Note: the PDK is modified. The flow below ran on IHP SG13G2 with a modified .lib file, in which the cells' delays, pin capacitances and power were randomly rescaled. The results are therefore not those of the original IHP SG13G2. The other PDK files (.lef, .gds, wire RC) are unchanged.

[src/rtl/temp_pkg.sv]
// Shared constants for the temperature datapath and its controller.
// Flag indices name the bits of datapath_out.
package temp_pkg;

  localparam int TEMP_WIDTH    = 7;
  localparam int TEMP_AVG_LOG2 = 2;

  localparam int FLG_COLD      = 0;
  localparam int FLG_HOT       = 1;
  localparam int FLG_HEAT_DONE = 2;
  localparam int FLG_COOL_DONE = 3;

  typedef logic [3:0] temp_flags_t;

endpackage

[src/rtl/temp_datapath_if.sv]
// Bus between the temperature datapath and whatever drives its samples and
// references. The driver side uses master; the datapath uses slave.
interface temp_datapath_if
  import temp_pkg::*;
#(
  parameter int WIDTH = TEMP_WIDTH
);

  logic              sample_en;
  logic              flush;
  logic [WIDTH-1:0]  datapath_in1;
  logic [WIDTH-1:0]  datapath_in2;
  logic [WIDTH-1:0]  datapath_in3;
  temp_flags_t       datapath_out;
  logic [WIDTH-1:0]  avg_temp;
  logic              ready;

  modport master (
    output sample_en, flush, datapath_in1, datapath_in2, datapath_in3,
    input  datapath_out, avg_temp, ready
  );

  modport slave (
    input  sample_en, flush, datapath_in1, datapath_in2, datapath_in3,
    output datapath_out, avg_temp, ready
  );

endinterface

[src/rtl/temp_avg_window.sv]
// Moving-average window: DEPTH-sample shift register, exact running sum and a
// saturating fill count that raises ready once the window is full.
module temp_avg_window
  import temp_pkg::*;
#(
  parameter int WIDTH    = TEMP_WIDTH,
  parameter int AVG_LOG2 = TEMP_AVG_LOG2
) (
  input  logic             clk,
  input  logic             reset,
  input  logic             sample_en_i,
  input  logic             flush_i,
  input  logic [WIDTH-1:0] sample_i,
  output logic [WIDTH-1:0] avg_o,
  output logic             ready_o
);

  localparam int DEPTH = 1 << AVG_LOG2;
  localparam int SW    = WIDTH + AVG_LOG2;
  localparam int CW    = AVG_LOG2 + 1;

  logic [WIDTH-1:0] window_q [DEPTH];
  logic [SW-1:0]    sum_q, sum_d;
  logic [CW-1:0]    count_q, count_d;

  // The oldest sample leaves as the new one enters, so the sum never underflows.
  assign sum_d   = sum_q + SW'(sample_i) - SW'(window_q[DEPTH-1]);
  assign count_d = (count_q == CW'(DEPTH)) ? count_q : count_q + CW'(1);

  // NOTE: the window storage is reset on purpose: empty slots must read 0 so
  // the partial sum stays exact during warm-up.
  // NOTE: all state here uses non-blocking assignments so the shift reads the
  // previous slot values, not ones updated earlier in the same edge.
  always_ff @(posedge clk or negedge reset) begin
    if (!reset) begin
      for (int i = 0; i < DEPTH; i++) window_q[i] <= '0;
      sum_q   <= '0;
      count_q <= '0;
    end else if (flush_i) begin
      for (int i = 0; i < DEPTH; i++) window_q[i] <= '0;
      sum_q   <= '0;
      count_q <= '0;
    end else if (sample_en_i) begin
      window_q[0] <= sample_i;
      for (int i = 1; i < DEPTH; i++) window_q[i] <= window_q[i-1];
      sum_q   <= sum_d;
      count_q <= count_d;
    end
  end

  assign avg_o   = sum_q[SW-1:AVG_LOG2];
  assign ready_o = (count_q == CW'(DEPTH));

endmodule

[src/rtl/temp_datapath.sv]
// Averages troom, compares it against saturated tref+/-dt thresholds and
// registers the heat/cool decision flags for the controller.
module temp_datapath
  import temp_pkg::*;
#(
  parameter int WIDTH    = TEMP_WIDTH,
  parameter int AVG_LOG2 = TEMP_AVG_LOG2
) (
  input  logic            clk,
  input  logic            reset,
  temp_datapath_if.slave  dp
);

  logic [WIDTH-1:0] avg;
  logic             ready;
  logic [WIDTH:0]   low_ext, high_ext;
  logic [WIDTH-1:0] low, high, tref;
  temp_flags_t      flags, dout_q, dout_d;

  temp_avg_window #(
    .WIDTH    (WIDTH),
    .AVG_LOG2 (AVG_LOG2)
  ) u_window (
    .clk         (clk),
    .reset       (reset),
    .sample_en_i (dp.sample_en),
    .flush_i     (dp.flush),
    .sample_i    (dp.datapath_in1),
    .avg_o       (avg),
    .ready_o     (ready)
  );

  assign tref = dp.datapath_in2;

  // One extra bit exposes borrow/carry so both thresholds clamp instead of wrapping.
  assign low_ext  = {1'b0, tref} - {1'b0, dp.datapath_in3};
  assign high_ext = {1'b0, tref} + {1'b0, dp.datapath_in3};
  assign low      = low_ext[WIDTH]  ? '0 : low_ext[WIDTH-1:0];
  assign high     = high_ext[WIDTH] ? '1 : high_ext[WIDTH-1:0];

  // NOTE: every combinational output gets a default first so no latch is inferred.
  always_comb begin
    flags                = '0;
    flags[FLG_COLD]      = (avg <  low);
    flags[FLG_HOT]       = (avg >  high);
    flags[FLG_HEAT_DONE] = (avg >= tref);
    flags[FLG_COOL_DONE] = (avg <= tref);
  end

  assign dout_d = (dp.flush || !ready) ? '0 : flags;

  always_ff @(posedge clk or negedge reset) begin
    if (!reset) dout_q <= '0;
    else        dout_q <= dout_d;
  end

  assign dp.datapath_out = dout_q;
  assign dp.avg_temp     = avg;
  assign dp.ready        = ready;

endmodule
[src/flat_wrapper.sv]
// flat-port wrapper written by rule: the top's interface ports become plain ports
module temp_datapath_flat import temp_pkg::*;
#(
  parameter int WIDTH    = TEMP_WIDTH,
  parameter int AVG_LOG2 = TEMP_AVG_LOG2
)
  (clk, reset, dp_sample_en, dp_flush, dp_datapath_in1, dp_datapath_in2, dp_datapath_in3, dp_datapath_out, dp_avg_temp, dp_ready);
  temp_datapath_if #(.WIDTH(WIDTH)) dp_i ();
  input  logic clk;
  input  logic reset;
  input wire logic [$bits(dp_i.sample_en)-1:0] dp_sample_en;
  input wire logic [$bits(dp_i.flush)-1:0] dp_flush;
  input wire logic [$bits(dp_i.datapath_in1)-1:0] dp_datapath_in1;
  input wire logic [$bits(dp_i.datapath_in2)-1:0] dp_datapath_in2;
  input wire logic [$bits(dp_i.datapath_in3)-1:0] dp_datapath_in3;
  output wire logic [$bits(dp_i.datapath_out)-1:0] dp_datapath_out;
  output wire logic [$bits(dp_i.avg_temp)-1:0] dp_avg_temp;
  output wire logic [$bits(dp_i.ready)-1:0] dp_ready;
  assign dp_i.sample_en = dp_sample_en;
  assign dp_i.flush = dp_flush;
  assign dp_i.datapath_in1 = dp_datapath_in1;
  assign dp_i.datapath_in2 = dp_datapath_in2;
  assign dp_i.datapath_in3 = dp_datapath_in3;
  assign dp_datapath_out = dp_i.datapath_out;
  assign dp_avg_temp = dp_i.avg_temp;
  assign dp_ready = dp_i.ready;
  temp_datapath #(.WIDTH(WIDTH), .AVG_LOG2(AVG_LOG2)) u_core (.clk(clk), .reset(reset), .dp(dp_i));
endmodule
[config.mk]
export PLATFORM = ihp-sg13g2
export DESIGN_NAME = temp_datapath_flat
export DESIGN_NICKNAME = d
export VERILOG_FILES = /design/src/rtl/temp_pkg.sv /design/src/rtl/temp_datapath_if.sv /design/src/rtl/temp_avg_window.sv /design/src/rtl/temp_datapath.sv /design/src/flat_wrapper.sv
export SDC_FILE = /design/constraint.sdc
export NUM_CORES = 1
export LEC_CHECK = 0
export ABC_AREA = 1
export ABC_CLOCK_PERIOD_IN_PS = 1200
export BUFFER_PORTS_ARGS = -buffer_cell sg13g2_buf_2
export CAP_MARGIN = 40
export CORE_MARGIN = 25
export CORE_UTILIZATION = 50
export DETAILED_ROUTE_END_ITERATION = 7
export GPL_TIMING_DRIVEN = 0
export LIB_FILES = /design/modified/sg13g2_stdcell_typ_1p20V_25C.lib
export PLACE_DENSITY_LB_ADDON = 0.05
export RECOVER_POWER = 50
export SLEW_MARGIN = 15
export SYNTH_ARGS = -nofsm -noshare
export SYNTH_HDL_FRONTEND = slang
export SYNTH_SLANG_ARGS = --single-unit
export TNS_END_PERCENT = 30
[constraint.sdc]
create_clock -name clk -period 1.2 [get_ports clk]
set_clock_uncertainty 0.15 [all_clocks]
set_input_delay 0.3 -clock clk [delete_from_list [all_inputs] [get_ports clk]]
set_output_delay 0.3 -clock clk [all_outputs]
set_load 0.005 [all_outputs]
[ihp-sg13g2_excerpts/config.mk]
# Excerpt of ihp-sg13g2/config.mk
# A value set with ?= is a default, which the design's own settings replace.
export DONT_USE_CELLS += \
sg13g2_lgcp_1 \
sg13g2_sighold \
sg13g2_slgcp_1 \
sg13g2_dfrbp_2
export IO_PLACER_V ?= Metal2
export IO_PLACER_H ?= Metal3
export MIN_ROUTING_LAYER    ?= Metal2
export MAX_ROUTING_LAYER    ?= Metal5
[ihp-sg13g2_excerpts/tech.lef]
# Excerpt of ihp-sg13g2/lef/sg13g2_tech.lef
LAYER Metal2
  TYPE ROUTING ;
  DIRECTION VERTICAL ;
  PITCH 0.48 ;
  WIDTH 0.20 ;
END Metal2
LAYER Metal3
  TYPE ROUTING ;
  DIRECTION HORIZONTAL ;
  PITCH 0.42 ;
  WIDTH 0.20 ;
END Metal3
LAYER Metal4
  TYPE ROUTING ;
  DIRECTION VERTICAL ;
  PITCH 0.48 ;
  WIDTH 0.20 ;
END Metal4
LAYER Metal5
  TYPE ROUTING ;
  DIRECTION HORIZONTAL ;
  PITCH 0.42 ;
  WIDTH 0.20 ;
END Metal5
# Excerpt of ihp-sg13g2/lef/sg13g2_stdcell.lef
SITE CoreSite
  CLASS CORE ;
  SIZE 0.48 BY 3.78 ;
END CoreSite
[ihp-sg13g2_excerpts/setRC.tcl]
# Excerpt of ihp-sg13g2/setRC.tcl
# kohm/um and pF/um, for estimates until the routed wires are extracted.
set_layer_rc -layer Metal2 -resistance 2.53519E-03 -capacitance 1.69121E-04
set_layer_rc -layer Metal3 -resistance 1.54329E-03 -capacitance 1.82832E-04
set_layer_rc -layer Metal4 -resistance 6.31424E-04 -capacitance 1.66454E-04
set_layer_rc -layer Metal5 -resistance 6.84051E-04 -capacitance 8.57431E-05
set_wire_rc -signal -resistance 2.07259E-03 -capacitance 1.73072E-04
set_wire_rc -clock -resistance 2.48603E-03 -capacitance 1.44812E-04
[ihp-sg13g2_excerpts/modified/cells.lib]
/* modified .lib: these are not the original PDK's values */
/* Excerpt of the modified library that the flow read. Cells: for some kinds of gate, the type with
   the most total area after synthesis (run 1). It also covers part of the worst setup path after
   synthesis (run 1). Some of that path's arcs have their delay table, with only the index points
   near the path's slews and loads. Of an arc's conditions, only those that set its delay on the
   path are kept. Further tables are examples, with their first few index points only. Other cells,
   attributes and tables are omitted. */
/* /design/modified/sg13g2_stdcell_typ_1p20V_25C.lib (modified) */
library (sg13g2_stdcell_typ_1p20V_25C) {
  delay_model : table_lookup;
  capacitive_load_unit (1,pf);
  leakage_power_unit : "1pW";
  time_unit : "1ns";
  voltage_unit : "1V";
  nom_voltage : 1.2;
  power_lut_template (POWER_7x7ds1) {
    variable_1 : input_transition_time;
    variable_2 : total_output_net_capacitance;
  }
  lu_table_template (TIMING_DELAY_7x7ds1) {
    variable_1 : input_net_transition;
    variable_2 : total_output_net_capacitance;
  }
  power_lut_template (passive_POWER_7x1ds1) {
    variable_1 : input_transition_time;
  }
  cell (sg13g2_a21oi_1) {
    area : 9.072;
    cell_leakage_power : 200.335;
    pin (Y) {
      direction : "output";
      function : "!((A1*A2)+B1)";
      max_capacitance : 0.3;
      timing () {
        related_pin : "A1";
        timing_sense : negative_unate;
        timing_type : combinational;
        cell_rise (TIMING_DELAY_7x7ds1) {
          index_1 ("0.0186, 0.0966, 0.174");
          index_2 ("0.001, 0.0234, 0.039");
          values ( \
            "0.0370591, 0.141175, 0.212301", \
            "0.0573918, 0.166818, 0.238279", \
            "0.0685219, 0.188377, 0.260747" \
          );
        }
      }
    }
    pin (A1) {
      direction : "input";
      capacitance : 0.00355643;
    }
    pin (A2) {
      direction : "input";
      capacitance : 0.0035984;
    }
    pin (B1) {
      direction : "input";
      capacitance : 0.00339638;
    }
  }
  cell (sg13g2_buf_1) {
    area : 7.2576;
    cell_leakage_power : 277.999;
    pin (X) {
      direction : "output";
      function : "A";
      max_capacitance : 0.3;
      timing () {
        related_pin : "A";
        timing_sense : positive_unate;
        timing_type : combinational;
        cell_rise (TIMING_DELAY_7x7ds1) {
          index_1 ("0.0186, 0.0966, 0.174");
          index_2 ("0.001, 0.0234, 0.039");
          values ( \
            "0.0318086, 0.0738016, 0.10169", \
            "0.0531036, 0.0955059, 0.12344", \
            "0.0664243, 0.109299, 0.13718" \
          );
        }
      }
    }
    pin (A) {
      direction : "input";
      capacitance : 0.00323665;
    }
  }
  cell (sg13g2_dfrbpq_1) {
    area : 48.9888;
    cell_leakage_power : 862.772;
    pin (Q) {
      direction : "output";
      function : "IQ";
      max_capacitance : 0.3;
      timing () {
        related_pin : "CLK";
        timing_sense : non_unate;
        timing_type : rising_edge;
        cell_rise (TIMING_DELAY_7x7ds1) {
          index_1 ("0.0186, 0.0966, 0.174");
          index_2 ("0.001, 0.0234");
          values ( \
            "0.0890978, 0.126287", \
            "0.110513, 0.14803", \
            "0.125145, 0.162593" \
          );
        }
      }
    }
    pin (CLK) {
      direction : "input";
      capacitance : 0.00368367;
      internal_power () {
        rise_power (passive_POWER_7x1ds1) {
          index_1 ("0.0186, 0.0966");
          values ( \
            "0.00773276, 0.00746235" \
          );
        }
      }
    }
    pin (D) {
      direction : "input";
      capacitance : 0.00188809;
    }
    pin (RESET_B) {
      direction : "input";
      capacitance : 0.00676526;
    }
    ff (IQ,IQN) {
      clear : "RESET_B'";
      clocked_on : "CLK";
      next_state : "D";
    }
  }
  cell (sg13g2_inv_1) {
    area : 5.4432;
    cell_leakage_power : 158.768;
    pin (Y) {
      direction : "output";
      function : "!(A)";
      max_capacitance : 0.3;
      timing () {
        related_pin : "A";
        timing_sense : negative_unate;
        timing_type : combinational;
        cell_rise (TIMING_DELAY_7x7ds1) {
          index_1 ("0.0186, 0.0966, 0.174");
          index_2 ("0.001, 0.0234");
          values ( \
            "0.0201534, 0.083199", \
            "0.0390367, 0.124831", \
            "0.0484701, 0.157809" \
          );
        }
      }
    }
    pin (A) {
      direction : "input";
      capacitance : 0.00283878;
    }
  }
  cell (sg13g2_nand2_1) {
    area : 7.2576;
    cell_leakage_power : 202.302;
    pin (Y) {
      direction : "output";
      function : "!(A*B)";
      max_capacitance : 0.3;
      timing () {
        related_pin : "A";
        timing_sense : negative_unate;
        timing_type : combinational;
        cell_rise (TIMING_DELAY_7x7ds1) {
          index_1 ("0.0186, 0.0966, 0.174");
          index_2 ("0.001, 0.0234, 0.039");
          values ( \
            "0.0149939, 0.0573278, 0.0858634", \
            "0.0288457, 0.0854786, 0.115032", \
            "0.0357583, 0.107783, 0.140866" \
          );
        }
      }
      internal_power () {
        related_pin : "B";
        rise_power (POWER_7x7ds1) {
          index_1 ("0.0186, 0.0966");
          index_2 ("0.001, 0.0234, 0.039");
          values ( \
            "0.00210997, 0.00226955, 0.00224286", \
            "0.00194495, 0.00212231, 0.00212793" \
          );
        }
      }
    }
    pin (A) {
      direction : "input";
      capacitance : 0.00277049;
    }
    pin (B) {
      direction : "input";
      capacitance : 0.002859;
    }
  }
  cell (sg13g2_nand2_2) {
    area : 10.8864;
    pin (Y) {
      direction : "output";
      function : "!(A*B)";
      max_capacitance : 0.6;
      timing () {
        related_pin : "A";
        timing_sense : negative_unate;
        timing_type : combinational;
        cell_fall (TIMING_DELAY_7x7ds1) {
          index_1 ("0.0186, 0.0966");
          index_2 ("0.001, 0.0468, 0.078");
          values ( \
            "0.0183209, 0.0848014, 0.12869", \
            "0.0321184, 0.112124, 0.156546" \
          );
        }
      }
    }
    pin (A) {
      direction : "input";
      capacitance : 0.00536796;
    }
    pin (B) {
      direction : "input";
      capacitance : 0.0054846;
    }
  }
  cell (sg13g2_nand3_1) {
    area : 9.072;
    pin (Y) {
      direction : "output";
      function : "!(A*B*C)";
      max_capacitance : 0.3;
      timing () {
        related_pin : "A";
        timing_sense : negative_unate;
        timing_type : combinational;
        cell_fall (TIMING_DELAY_7x7ds1) {
          index_1 ("0.0186, 0.0966");
          index_2 ("0.001, 0.0234");
          values ( \
            "0.0289935, 0.11896", \
            "0.0458176, 0.143273" \
          );
        }
      }
    }
    pin (A) {
      direction : "input";
      capacitance : 0.00276458;
    }
    pin (B) {
      direction : "input";
      capacitance : 0.00288911;
    }
    pin (C) {
      direction : "input";
      capacitance : 0.00286;
    }
  }
  cell (sg13g2_nor2_1) {
    area : 7.2576;
    cell_leakage_power : 110.288;
    pin (Y) {
      direction : "output";
      function : "!(A+B)";
      max_capacitance : 0.3;
    }
    pin (A) {
      direction : "input";
      capacitance : 0.00422655;
    }
    pin (B) {
      direction : "input";
      capacitance : 0.00405749;
    }
  }
  cell (sg13g2_nor2b_2) {
    area : 12.7008;
    pin (Y) {
      direction : "output";
      function : "!(A+!B_N)";
      max_capacitance : 0.6;
      timing () {
        related_pin : "A";
        timing_sense : negative_unate;
        timing_type : combinational;
        cell_rise (TIMING_DELAY_7x7ds1) {
          index_1 ("0.0186, 0.0966");
          index_2 ("0.001, 0.0468");
          values ( \
            "0.0227342, 0.123519", \
            "0.0379659, 0.14966" \
          );
        }
      }
    }
    pin (A) {
      direction : "input";
      capacitance : 0.00788359;
    }
    pin (B_N) {
      direction : "input";
      capacitance : 0.00372585;
    }
  }
  cell (sg13g2_o21ai_1) {
    area : 9.072;
    cell_leakage_power : 229.218;
    pin (Y) {
      direction : "output";
      function : "!((A1+A2)*B1)";
      max_capacitance : 0.3;
      timing () {
        related_pin : "A2";
        timing_sense : negative_unate;
        timing_type : combinational;
        cell_fall (TIMING_DELAY_7x7ds1) {
          index_1 ("0.0186, 0.0966");
          index_2 ("0.001, 0.0234, 0.039");
          values ( \
            "0.0255596, 0.0868874, 0.128609", \
            "0.0406676, 0.109682, 0.151942" \
          );
        }
      }
      internal_power () {
        related_pin : "B1";
        rise_power (POWER_7x7ds1) {
          index_1 ("0.0186, 0.0966, 0.174");
          index_2 ("0.001, 0.0234");
          values ( \
            "0.00144996, 0.00188966", \
            "0.00131865, 0.00168758", \
            "0.0014456, 0.00156373" \
          );
        }
      }
    }
    pin (A1) {
      direction : "input";
      capacitance : 0.00387728;
    }
    pin (A2) {
      direction : "input";
      capacitance : 0.00384169;
    }
    pin (B1) {
      direction : "input";
      capacitance : 0.00369107;
    }
  }
  cell (sg13g2_or2_2) {
    area : 10.8864;
    cell_leakage_power : 287.483;
    pin (X) {
      direction : "output";
      function : "(A+B)";
      max_capacitance : 0.6;
      timing () {
        related_pin : "A";
        timing_sense : positive_unate;
        timing_type : combinational;
        cell_rise (TIMING_DELAY_7x7ds1) {
          index_1 ("0.0186, 0.0966");
          index_2 ("0.001, 0.0468");
          values ( \
            "0.041278, 0.0856759", \
            "0.0670356, 0.11191" \
          );
        }
      }
    }
    pin (A) {
      direction : "input";
      capacitance : 0.00302099;
    }
    pin (B) {
      direction : "input";
      capacitance : 0.00280886;
    }
  }
  cell (sg13g2_xnor2_1) {
    area : 14.5152;
    cell_leakage_power : 319.418;
    pin (Y) {
      direction : "output";
      function : "!(A^B)";
      max_capacitance : 0.3;
      timing () {
        related_pin : "B";
        timing_sense : positive_unate;
        timing_type : combinational;
        when : "A";
        cell_fall (TIMING_DELAY_7x7ds1) {
          index_1 ("0.0186, 0.0966");
          index_2 ("0.001, 0.0234, 0.039");
          values ( \
            "0.0410057, 0.0930183, 0.129283", \
            "0.0592561, 0.112644, 0.149034" \
          );
        }
      }
    }
    pin (A) {
      direction : "input";
      capacitance : 0.00635262;
    }
    pin (B) {
      direction : "input";
      capacitance : 0.00574979;
    }
  }
}
(results with the modified .lib)
Yosys cells after proc, flatten, opt, wreduce, memory -nomap -nowiden
Index checks and enable logic that the tools add are counted.
- output and inout bits: 12
- memories kept: 0
- latch bits: 0
- input bits: 25
- memory bits (read-only): 0
- register bits after elaboration: 44
- RAM bits: 0
- logic and storage cells: 32
- reductions and logical operators: 4
- shift operators: 0
- equality and inequality tests: 2
- multiply operators: 0
- $add $sub $neg: 5
- $lt $le $gt $ge: 4
- muxes and demuxes: 10
- bitwise logic cells: 0
- divide/modulo/power cells: 0
- operators by type and width (operator ; count):
    28-bit 2-to-1 mux ; 2
    9-bit 2-to-1 mux ; 2
    7-bit 2-to-1 mux ; 2
    9-bit by 7-bit adder with 9-bit output ; 1
    3-bit 2-to-1 mux ; 3
    9-bit by 7-bit subtractor with 9-bit output ; 1
    7-bit by 7-bit adder with 8-bit output ; 1
    7-bit by 7-bit subtractor with 8-bit output ; 1
    7-bit >= comparator ; 1
    7-bit greater-than comparator ; 1
    7-bit less-or-equal comparator ; 1
    7-bit < comparator ; 1
    4-bit 2-to-1 mux ; 1
    3-bit by 1-bit adder with 3-bit output, second input constant ; 1
    3-bit equality test, second input constant ; 1
    2-bit inequality test, second input constant ; 1
    2-bit AND reduction ; 1
    2-bit nonzero test ; 1
    1-bit logical NOT ; 1
    1-bit logical OR ; 1

Logic depth before layout (Yosys ltp)
Gate-level depths: netlist (run 1).
- depth after elaboration: 4
- gate-level depth with buffers: 20
- depth with buffers taken out: 20

Modules after synthesis
From an unflattened synthesis (run 1), not the netlist that was laid out.
- cell total of the unflattened synthesis: 406
- area, all modules: 5254.5 um^2
- modules (own cells, without submodules) (module ; cells an instance ; instances ; area each (um^2)):
    temp_avg_window ; 246 ; 1 ; 3723.1
    temp_datapath ; 160 ; 1 ; 1531.4

Worst setup path before layout (run 1)
Ideal clock, no wire load.
- path kind: input to register
- from: input dp_datapath_in1[1]
- to: register u_core.u_window.sum_q[8]
- setup time: 66 ps
- data arrival time: 948 ps
- required time: 984 ps
- stages on the path: 19
- setup slack: 36 ps
- path through: xnor2_1 xnor2_1 nor2b_2 o21ai_1 nand2_1 nand2_2 nand2_2 nand2_2 nand2_2 nand2_2 nand2_2 nand2_2 nand2_2 nand2_1 nand2_2 nand3_1 nand2_1 nand2_2 nor2b_2
- longest elaborated chain between the ends: 4
- RTL lines (item ; line ; source):
    from (decl) ; flat_wrapper.sv:13 ; input wire logic [$bits(dp_i.datapath_in1)-1:0] dp_datapath_in1;
    9-bit by 7-bit adder with 9-bit output ; temp_avg_window.sv:27 ; assign sum_d = sum_q + SW'(sample_i) - SW'(window_q[DEPTH-1]);
    9-bit by 7-bit subtractor with 9-bit output ; temp_avg_window.sv:27 ;
    9-bit 2-to-1 mux ; temp_avg_window.sv:43 ; end else if (sample_en_i) begin
    9-bit 2-to-1 mux ; temp_avg_window.sv:39 ; end else if (flush_i) begin
    to (signal assigned) ; temp_avg_window.sv:46 ; sum_q <= sum_d;
    to (decl) ; temp_avg_window.sv:23 ; logic [SW-1:0] sum_q, sum_d;
No other way between the ends. The select of a mux whose other input is x is not followed.
A chain may end at the register's enable or synchronous reset.

Worst setup path after layout (run 1)
Same ends and word-level chain as after synthesis.

The excerpt's cells in the synthesized netlist (run 1)
- cells by type (cell ; count ; area of all instances (um^2)):
    dfrbpq_1 ; 44 ; 2155.5
    o21ai_1 ; 89 ; 807.4
    nand2_1 ; 71 ; 515.3
    xnor2_1 ; 25 ; 362.9
    inv_1 ; 61 ; 332.0
    nand2_2 ; 10 ; 108.9
    nand3_1 ; 12 ; 108.9
    buf_1 ; 13 ; 94.3
    a21oi_1 ; 6 ; 54.4
    or2_2 ; 5 ; 54.4
    nor2_1 ; 7 ; 50.8
    nor2b_2 ; 2 ; 25.4
    other types (9) ; 32 ; 364.7
    all cells ; 377 ; 5035.0

Worst setup path after synthesis (run 1), arc by arc
Ideal clock, no wire load.
- path kind: input to register
- arrival at the input port: 0.3000 ns
- arc by arc (cell ; pins ; transitions ; input slew (ns) ; fanout ; output load (pF) ; arc delay (ns) ; arrival at the output (ns)):
    xnor2_1 ; B to Y ; fall to fall ; 0.0000 ; 2 ; 0.0085 ; 0.0539 ; 0.3539
    xnor2_1 ; B to Y ; fall to fall ; 0.0401 ; 2 ; 0.0104 ; 0.0680 ; 0.4219
    nor2b_2 ; A to Y ; fall to rise ; 0.0466 ; 2 ; 0.0082 ; 0.0447 ; 0.4666
    o21ai_1 ; A2 to Y ; rise to fall ; 0.0418 ; 3 ; 0.0101 ; 0.0559 ; 0.5224
    nand2_1 ; A to Y ; fall to rise ; 0.0518 ; 1 ; 0.0055 ; 0.0305 ; 0.5530
    nand2_2 ; A to Y ; rise to fall ; 0.0268 ; 2 ; 0.0080 ; 0.0302 ; 0.5831
    nand2_2 ; A to Y ; fall to rise ; 0.0248 ; 2 ; 0.0084 ; 0.0218 ; 0.6049
    nand2_2 ; A to Y ; rise to fall ; 0.0232 ; 2 ; 0.0080 ; 0.0294 ; 0.6344
    nand2_2 ; A to Y ; fall to rise ; 0.0244 ; 2 ; 0.0084 ; 0.0217 ; 0.6561
    nand2_2 ; A to Y ; rise to fall ; 0.0232 ; 2 ; 0.0080 ; 0.0294 ; 0.6855
    nand2_2 ; A to Y ; fall to rise ; 0.0244 ; 2 ; 0.0084 ; 0.0217 ; 0.7072
    nand2_2 ; A to Y ; rise to fall ; 0.0232 ; 2 ; 0.0080 ; 0.0294 ; 0.7366
    nand2_2 ; A to Y ; fall to rise ; 0.0244 ; 3 ; 0.0086 ; 0.0218 ; 0.7585
    nand2_1 ; A to Y ; rise to fall ; 0.0234 ; 3 ; 0.0108 ; 0.0482 ; 0.8066
    nand2_2 ; A to Y ; fall to rise ; 0.0477 ; 2 ; 0.0056 ; 0.0230 ; 0.8297
    nand3_1 ; A to Y ; rise to fall ; 0.0207 ; 1 ; 0.0027 ; 0.0364 ; 0.8661
    nand2_1 ; A to Y ; fall to rise ; 0.0323 ; 1 ; 0.0055 ; 0.0264 ; 0.8924
    nand2_2 ; A to Y ; rise to fall ; 0.0257 ; 1 ; 0.0077 ; 0.0294 ; 0.9219
    nor2b_2 ; A to Y ; fall to rise ; 0.0262 ; 1 ; 0.0019 ; 0.0262 ; 0.9480
- data arrival time: 0.9480 ns
- required time: 0.9840 ns
- setup slack: 0.0360 ns

(results with the modified .lib)
==> results of run 1 <==
==> power breakdown <==
part	internal [mW]	total (mW)	switching (mW)
Sequential	1.56	1.68	0.122
Combinational	0.570	1.38	0.815
Clock	0.373	0.786	0.412
Total	2.50	3.85	1.35
==> final cells by class <==
class / count / area share [%]
Buffer: 13 / 1.64
Timing Repair Buffer: 60 / 9.57
Inverter: 65 / 6.24
Multi-Input combinational cell: 255 / 42.2
Sequential cell: 44 / 37.4
Clock buffer: 13 / 2.90
==> repair_timing <==
action,in CTS,in global routing
gates resized for setup,1,9
pin swaps,0,11
setup buffers,0,10
endpoints found under the setup margin,1,26
==> metrics by stage <==
| stage | instances | power, mW | TNS (ns) | hold slack (ns) | area [sq um] |
|---|---|---|---|---|---|
| finish | 450 | 3.85 | 0 | 0.0159 | 5760 |
| global route | 450 | 4.12 | -0.204 | 0.0176 | 5760 |
| CTS | 440 | 3.84 | 0 | 0.0167 | 5630 |
| detailed placement | 427 | 3.04 | -3.23 | 0.0112 | 5460 |
| global placement | 413 | 2.98 | -0.379 | 0.00897 | 5360 |
| floorplan | 377 | 2.67 | 0 | 0.00467 | 5030 |
==> metal layers <==
layer / part of all wire [%] / up-vias / track usage, %
Metal1: - / 1374 / -
Metal2: 54 / 1100 / 15.4
Metal3: 43 / 48 / 9.41
Metal4: 2.4 / 2 / 0.124
Metal5: 0.072 / - / 0
==> synth_stat cells <==
| library cell | count | area, sq um |
|---|---|---|
| nor3_1 | 4 | 36.3 |
| xnor2_1 | 25 | 363 |
| inv_2 | 4 | 29.0 |
| dfrbpq_1 | 44 | 2160 |
| nor2b_2 | 2 | 25.4 |
| a221oi_1 | 1 | 14.5 |
| xor2_1 | 11 | 160 |
| nand4_1 | 2 | 21.8 |
| nand2b_1 | 4 | 36.3 |
| or2_2 | 5 | 54.4 |
| buf_1 | 13 | 94.3 |
| nor2b_1 | 3 | 27.2 |
| a21oi_1 | 6 | 54.4 |
| a21o_1 | 2 | 25.4 |
| inv_1 | 61 | 332 |
| nand2_2 | 10 | 109 |
| nor2_1 | 7 | 50.8 |
| o21ai_1 | 89 | 807 |
| nand2_1 | 71 | 515 |
| nand3_1 | 12 | 109 |
| nand2b_2 | 1 | 14.5 |
==> cell families (layout without fill, tap and decap cells) <==
group           count (synthesis)  after routing  share of synthesized area [%]
compound gates                 98             98                           17.9
simple gates                  121            121                           19.9
xor+xnor                       36             36                           10.4
flops                          44             44                           42.8
buf+inv                        78            151                           9.05
==> flip-flops by register name, summed over array words and instances (netlist names) <==
name,count
u_core.dp.datapath_out,4
u_core.u_window.count_q,3
u_core.u_window.sum_q,9
u_core.u_window.window_q,28
==> worst max-delay path, cell delays in order <==
cell,delay (ns)
buf_2,0.04
xnor2_1,0.06
xnor2_1,0.09
nor2b_2,0.04
o21ai_1,0.09
nand2_1,0.06
nand2_2,0.03
nand2_2,0.03
nand2_2,0.03
nand2_2,0.03
nand2_2,0.03
nand2_2,0.03
nand2_2,0.02
nand2_2,0.04
nand3_1,0.04
nand3_1,0.04
nand2_1,0.03
nand2_2,0.03
nor2b_2,0.03
==> worst min path at each step <==
stage / slack [ns] / cells past startpoint / start / endpoint
2_1_floorplan: 0.005 / 2 / u_core.u_window.window_q[22] / u_core.u_window.window_q[15]
3_3_place_gp: 0.009 / 2 / u_core.u_window.window_q[17] / u_core.u_window.window_q[10]
3_5_place_dp: 0.01 / 2 / u_core.u_window.window_q[16] / u_core.u_window.window_q[9]
4_1_cts: 0.02 / 2 / u_core.u_window.window_q[16] / u_core.u_window.window_q[9]
5_1_grt: 0.02 / 2 / u_core.u_window.window_q[16] / u_core.u_window.window_q[9]
6_report: 0.02 / 2 / u_core.u_window.window_q[16] / u_core.u_window.window_q[9]
==> impl_metrics.tcl, run 1 <==
set metrics [dict create \
    leakagePower_nw 550 \
    utilization_pct 58.7 \
    critPathLaunchType "input port" \
    ctsHoldBuffers 0 \
    r2r_end "u_core.u_window.sum_q[8]" \
    nWellTaps 0 \
    slew-limit-headroom_pct 90.9 \
    ys_ff_latch 44 \
    required_ns 1.14 \
    rrSetupSlack_ns 0.08 \
    worstSkewPairLatency_ns 0.15 \
    antenna_left 0 \
    overflow 0 \
    yosysUniqueCellTypes 21 \
    numCtsBuffers 9 \
    slew_viol_final 0 \
    die-height_um 150 \
    initial_core_util_pct 51.3 \
    boundaryPins 37 \
    regToRegStartpoint "u_core.u_window.window_q[1]" \
    layout_commonest_cell "o21ai_1" \
    n_fill_cell 578 \
    most-common-layout-cells "o21ai_1, nand2_1, inv_1" \
    num_antenna_cells 0 \
    rsz0062_at_grt "true" \
    dr_wl_metal3_um 4210 \
    grt_pass1_vias 2492 \
    path_clk_slew_ns 0.03 \
    cp.arrival_ns 1.11 \
    synth_cells 377 \
    syn-num-nets 402 \
    route.metal4.wl_um 234 \
    post_synth.cell_area_avg_sq_um 13.4 \
    viasPerCell 5.61 \
    cts.sink_count 44 \
    coreArea_sq_um 9810 \
    yosysWarnings 1 \
    r2r_cells 18 \
    hold_path.class "flip-flop to flip-flop" \
    crit_path_end_kind "flip-flop" \
    drv_fanout 0 \
    worstSetupEndpoint "u_core.u_window.sum_q[8]" \
    grt.total_usage_pct 6.06 \
    clock-root-buffer "buf_4" \
    first_iter_violations 106 \
    crit_path_start "dp_datapath_in1[1]" \
    run_status "finished, final reports clean" \
    post-place-ws_ns -0.159 \
    routed_wl_um 9780 \
    design.die.area_sq_um 22600 \
    crit_type "input port to flip-flop" \
    worstMarginPinSlew_ns 0.228 \
    die_w_um 150 \
    htree_num_levels 3 \
    port_buffers 36 \
    setup_ws_ns 0.0295 \
    min_period_ns 1.17 \
    cp_max_fo 3 \
    multi_input_area_sq_um 2430 \
    place.gp.congestion 0.470 \
    hold_viol_final 0 \
    fin_nets 473 \
    drc_errors 0 \
    rows 26 \
    synth_area_sq_um 5030 \
    drive_gt1_share_pct 13.3 \
    area_growth_pct 14.4 \
    wl_metal2_um 5330 \
    dr.pass1.iters 4 \
    max-cap-violations 0 \
    finalSetupViolations 0 \
    vdd_drop_max_mv 9.48 \
    clock_path_buffers 2 \
    cts_tree "built" \
    seq_area_sq_um 2160 \
    grt_max_degree 9 \
    vias 2524 \
    fmax_ghz 0.854 \
    wire_per_inst_um 21.7 \
    antenna_found_initial 0 \
    seq_area_frac_synth_pct 42.8 \
    min_period_over_period_pct 97.5 \
    post-dp-hpwl_um 7470 \
    powerDensity_nw_per_um2 668 \
    grt_pass1_wl_um 15300 \
]
No activity file was read; power rests on OpenSTA's default activity.
==> inputs of run 2 (changes only) <==
- CELL_PAD_IN_SITES_DETAIL_PLACEMENT: unset -> 1
- CELL_PAD_IN_SITES_GLOBAL_PLACEMENT: unset -> 1
- CORE_UTILIZATION: 50 -> 46
- CTS_BUF_LIST: unset -> sg13g2_buf_4
(results with the modified .lib)
==> run 2 against run 1 <==
Against the previous run:
- via count shrank 0.36%
- die area grew 5.8%
- cell count shrank 0.22%
- global-route usage grew 0.11 points
- register-to-register slack is essentially flat
- wire length grew 8.1%
- clock-buffer cell count shrank 4
- flip-flop and latch count is the same
- cell area shrank 0.41%
- first-iteration DRC count grew 11%
- core utilization shrank 4.7 points
- setup slack lost 0.0074 ns
- largest cell class unchanged
==> impl_metrics.tcl, run 2 (synthesis gave the netlist of run 1 again) <==
set metrics [dict create \
    dr_wl_metal3_um 4330 \
    slew_viol_final 0 \
    crit_path_end_kind "flip-flop" \
    required_ns 1.14 \
    n_fill_cell 786 \
    coreArea_sq_um 10600 \
    cp.arrival_ns 1.11 \
    grt_max_degree 9 \
    hold_path.class "flip-flop to flip-flop" \
    viasPerCell 5.60 \
    largest_reg_flops 28 \
    layout_commonest_cell "o21ai_1" \
    rsz0062_at_grt "true" \
    vias 2515 \
    dpl_cell_area_sq_um 5470 \
    initial_core_util_pct 47.4 \
    wire_per_inst_um 23.6 \
    grt_pass1_wl_um 16800 \
    die-height_um 155 \
    antenna_found_initial 0 \
    cp_max_fo 4 \
    slew-limit-headroom_pct 92.5 \
    overflow 0 \
    rows 27 \
    comb_power_share_pct 36.6 \
    tns_ns 0 \
    p_clk_share_pct 19.0 \
    route.metal4.wl_um 62 \
    p_sw_mw 1.34 \
    grt.total_usage_pct 6.17 \
    drc_errors 0 \
    clock_path_buffers 2 \
    worstMarginPinSlew_ns 0.188 \
    die_w_um 155 \
    drive_gt1_share_pct 12.7 \
    intPower_mw 2.43 \
    regToRegStartpoint "u_core.u_window.window_q[1]" \
    first_iter_violations 118 \
    post-dp-hpwl_um 8410 \
    run_status "finished, final reports clean" \
    antenna_left 0 \
    drv_fanout 0 \
    critPathLaunchType "input port" \
    fin_nets 472 \
    min_period_over_period_pct 98.2 \
    num_antenna_cells 0 \
    leakagePower_nw 563 \
    grt_pass1_vias 2618 \
    numCtsBuffers 9 \
    fmax_ghz 0.849 \
    wl_metal2_um 6180 \
    vdd_drop_max_mv 5.87 \
    area_growth_pct 13.9 \
    crit_type "input port to flip-flop" \
    setup_ws_ns 0.0221 \
    cts.sink_count 44 \
    routed_wl_um 10600 \
    dr.pass1.iters 4 \
    p_seq_share_pct 44.4 \
    htree_num_levels 3 \
    port_buffers 36 \
    crit_path_start "dp_datapath_in3[1]" \
    nWellTaps 0 \
    powerDensity_nw_per_um2 658 \
    min_period_ns 1.18 \
    most-common-layout-cells "o21ai_1, nand2_1, inv_1" \
    worstSkewPairLatency_ns 0.15 \
    finalSetupViolations 0 \
    place.gp.congestion 0.501 \
    design.die.area_sq_um 23900 \
    clock-root-buffer "buf_4" \
    path_clk_slew_ns 0.03 \
    min_from "u_core.u_window.window_q[18]" \
    max-cap-violations 0 \
    boundaryPins 37 \
    post-place-ws_ns -0.206 \
    finalInstanceArea_sq_um 5740 \
    regMostFlops "u_core.u_window.window_q" \
    p_sw_share_pct 35.6 \
    cts_tree "built" \
    hold_viol_final 0 \
]
==> run 2: area by class of cell <==
cell class / instances / area (sq um) / area share [%]
timing repair buffer: 59 / 548 / 9.55
multi-input combinational: 255 / 2430 / 42.3
sequential: 44 / 2160 / 37.6
clock buffer: 9 / 131 / 2.28
buffer: 13 / 94.3 / 1.64
clock inverter: 4 / 21.8 / 0.380
inverter: 65 / 359 / 6.26
==> run 2: critical path: stages <==
cell and delay, ns:
buf_16 0.04, xnor2_1 0.09, o21ai_1 0.10, nand2_1 0.05, o21ai_1 0.04, buf_1 0.06
xnor2_1 0.05, o21ai_1 0.07, o21ai_1 0.04, o21ai_1 0.03, o21ai_1 0.04, o21ai_1 0.03
nand2_1 0.05, o21ai_1 0.06, nand2b_1 0.04, inv_1 0.02
==> run 2: through the flow <==
stage | instances | hold WS [ns] | utilization [%] | total power, mW
floorplan | 377 | 0.00467 | - | 2.67
global placement | 413 | 0.00831 | 50.4 | 3.00
detailed placement | 428 | 0.0151 | 51.5 | 3.07
CTS | 441 | 0.0201 | 52.9 | 3.80
global route | 449 | 0.0260 | 54.0 | 4.06
finish | 449 | 0.0187 | 54.0 | 3.78
==> run 2: what timing repair did <==
action                     CTS  global route
pin swaps                    0            11
hold endpoints to repair     0             0
setup buffers                0             9
gates resized for setup      2             6
setup endpoints to repair   12            12
gates cloned                 0             0
hold buffers                 0             0
==> run 2: layer usage <==
layer   share of wire (%)  GRT usage [%]  up-vias
Metal5                  0              0        -
Metal3                 41           9.16       16
Metal2                 58           16.4     1126
Metal1                  -              -     1373
Metal4               0.59              0        0
==> run 2: final timing paths <==
| check | to | slack, ns | cells past startpoint |
|---|---|---|---|
| setup / recovery | u_core.dp.datapath_out[1] | 0.02 | 16 |
| hold / removal | u_core.u_window.window_q[11] | 0.02 | 2 |
| setup reg to reg | u_core.u_window.sum_q[8] | 0.09 | 19 |
| hold reg to reg | u_core.u_window.window_q[11] | 0.02 | 2 |
| max in group asynchronous | u_core.u_window.window_q[7] | 0.16 | 4 |
| min in group asynchronous | u_core.u_window.sum_q[8] | 0.14 | 1 |
==> run 2: power by group through the flow <==
stage               Sequential [mW]  Clock [mW]  Combinational (mW)
CTS                            1.68       0.736                1.39
finish                         1.68       0.716                1.38
detailed placement             1.69           0                1.38
global placement               1.69           0                1.30
floorplan                      1.66           0                1.01
global route                   1.70       0.798                1.56
==> inputs of run 3 (changes only) <==
- BUFFER_PORTS_ARGS: -buffer_cell sg13g2_buf_2 -> unset
- CORE_UTILIZATION: 46 -> 50
- DONT_BUFFER_PORTS: unset -> 1
(results with the modified .lib)
==> run 3 against run 2 <==
Against the previous run:
- critical path depth is 1 lower
- core utilization fell by 0.067 points
- largest cell class unchanged
- sequential share of layout area rose by 3.2 points
- critical endpoint unchanged
- flip-flop and latch count unchanged
- setup slack gained 0.047 ns
- sequential power about the same
==> impl_metrics.tcl, run 3 (synthesis gave the netlist of run 1 again) <==
set metrics [dict create \
    die_w_um 150 \
    intPower_mw 2.36 \
    critPathLaunchType "input port" \
    numCtsBuffers 9 \
    vdd_drop_max_mv 11.8 \
    finalSetupViolations 0 \
    hold_viol_final 0 \
    drc_errors 0 \
    die-height_um 150 \
    boundaryPins 37 \
    max-cap-violations 0 \
    initial_core_util_pct 51.3 \
    overflow 0 \
    p_sw_mw 1.28 \
    slew-limit-headroom_pct 89.8 \
    regMostFlops "u_core.u_window.window_q" \
    grt_pass1_vias 2423 \
    comb_power_share_pct 34.0 \
    first_iter_violations 101 \
    place.gp.congestion 0.472 \
    cts.sink_count 44 \
    post-dp-hpwl_um 7540 \
    cp.arrival_ns 1.07 \
    grt_pass1_wl_um 15600 \
    p_clk_share_pct 19.9 \
    drive_gt1_share_pct 8.19 \
    most-common-layout-cells "o21ai_1, nand2_1, inv_1" \
    crit_type "input port to flip-flop" \
    viasPerCell 5.89 \
    grt.total_usage_pct 6.20 \
    grt_max_degree 45 \
    drv_fanout 0 \
    nWellTaps 0 \
    powerDensity_nw_per_um2 688 \
    run_status "finished, final reports clean" \
    layout_commonest_cell "o21ai_1" \
    hold_depth 2 \
    p_seq_share_pct 46.1 \
    rows 26 \
    num_antenna_cells 0 \
    routed_wl_um 9840 \
    hold_path.class "flip-flop to flip-flop" \
    utilization_pct 53.9 \
    fmax_ghz 0.885 \
    dp_cells 384 \
    required_ns 1.13 \
    cts_tree "built" \
    clock-root-buffer "buf_4" \
    port_buffers 0 \
    worstSkewPairLatency_ns 0.15 \
    antenna_left 0 \
    wire_per_inst_um 24.4 \
    post-place-ws_ns -0.0898 \
    final_cells 403 \
    p_sw_share_pct 35.1 \
    dr.pass1.iters 4 \
    min_period_over_period_pct 94.2 \
    htree_num_levels 3 \
    path_clk_slew_ns 0.03 \
    fin_nets 426 \
    worstMarginPinSlew_ns 0.256 \
    largest_reg_flops 28 \
    min_period_ns 1.13 \
    design.die.area_sq_um 22600 \
    clock_path_buffers 2 \
    antenna_found_initial 0 \
    coreArea_sq_um 9810 \
    r2r_cells 19 \
    crit_path_end_kind "flip-flop" \
    whs_ns 0.0147 \
    cp_max_fo 4 \
    vias 2374 \
    area_growth_pct 5.05 \
    leakagePower_nw 506 \
    setup_ws_ns 0.0695 \
    slew_viol_final 0 \
    rsz0062_at_grt "true" \
]
## run 3: cell types whose count changed in the layout (fill, tap and decap cells not counted), sizes merged
cell / change
buf: -46
## run 3: worst paths after layout
check,from,to,slack [ns]
worst max-delay path,dp_datapath_in3[1],u_core.dp.datapath_out[1],0.07
worst min-delay path,u_core.u_window.window_q[18],u_core.u_window.window_q[11],0.01
worst max register to register,u_core.u_window.window_q[1],u_core.u_window.sum_q[8],0.11
worst min register to register,u_core.u_window.window_q[18],u_core.u_window.window_q[11],0.01
max in group asynchronous,reset,u_core.dp.datapath_out[1],0.82
min in group asynchronous,reset,u_core.u_window.window_q[0],0.06
## run 3: what timing repair did
item,in CTS,in global routing
gates resized for setup,0,3
endpoints found under the setup margin,0,3
setup buffers,0,6
hold buffers,0,0
## run 3: worst max-delay path: stages
cell and delay, ns:
xnor2_1 0.09, o21ai_1 0.09, nand2_1 0.05, o21ai_1 0.05, nand2_1 0.05, o21ai_1 0.05, nand2_1 0.05, o21ai_1 0.04
nand2_1 0.05, o21ai_1 0.04, inv_1 0.05, o21ai_1 0.07, o21ai_1 0.04, nand2b_1 0.02, inv_1 0.03
## run 3: layer usage
metal   vias to the layer above  routed length, um  part of all wire (%)  global-route usage [%]
Metal1                     1278                  -                     -                       -
Metal2                     1066               5760                    59                    17.1
Metal3                       30               3900                    40                    8.68
Metal4                        0                179                   1.8                       0
Metal5                        -                  0                     0                       0
## run 3: stage by stage
stage | area, sq um | total power, mW | TNS [ns]
2_1_floorplan | 5030 | 2.67 | 0
3_3_place_gp | 5030 | 2.86 | -0.191
3_5_place_dp | 5090 | 2.92 | -0.445
4_1_cts | 5240 | 3.65 | 0
5_1_grt | 5290 | 3.90 | -0.0143
6_report | 5290 | 3.64 | 0
## run 3: power by group through the flow
| stage | clock network [mW] | logic [mW] | registers [mW] |
|---|---|---|---|
| after global routing | 0.799 | 1.41 | 1.70 |
| after detailed placement | 0 | 1.23 | 1.69 |
| after global placement | 0 | 1.18 | 1.69 |
| final | 0.723 | 1.24 | 1.68 |
| after CTS | 0.738 | 1.24 | 1.68 |
| after floorplan | 0 | 1.01 | 1.66 |
## run 3: final cells by class
| class | count | area, sq um |
|---|---|---|
| fill | 744 | 4520 |
| buffer | 13 | 94.3 |
| clock inverter | 4 | 21.8 |
| clock buffer | 9 | 131 |
| inverter | 65 | 359 |
| sequential | 44 | 2160 |
| timing repair buffer | 13 | 94.3 |
| multi-input combinational | 255 | 2430 |
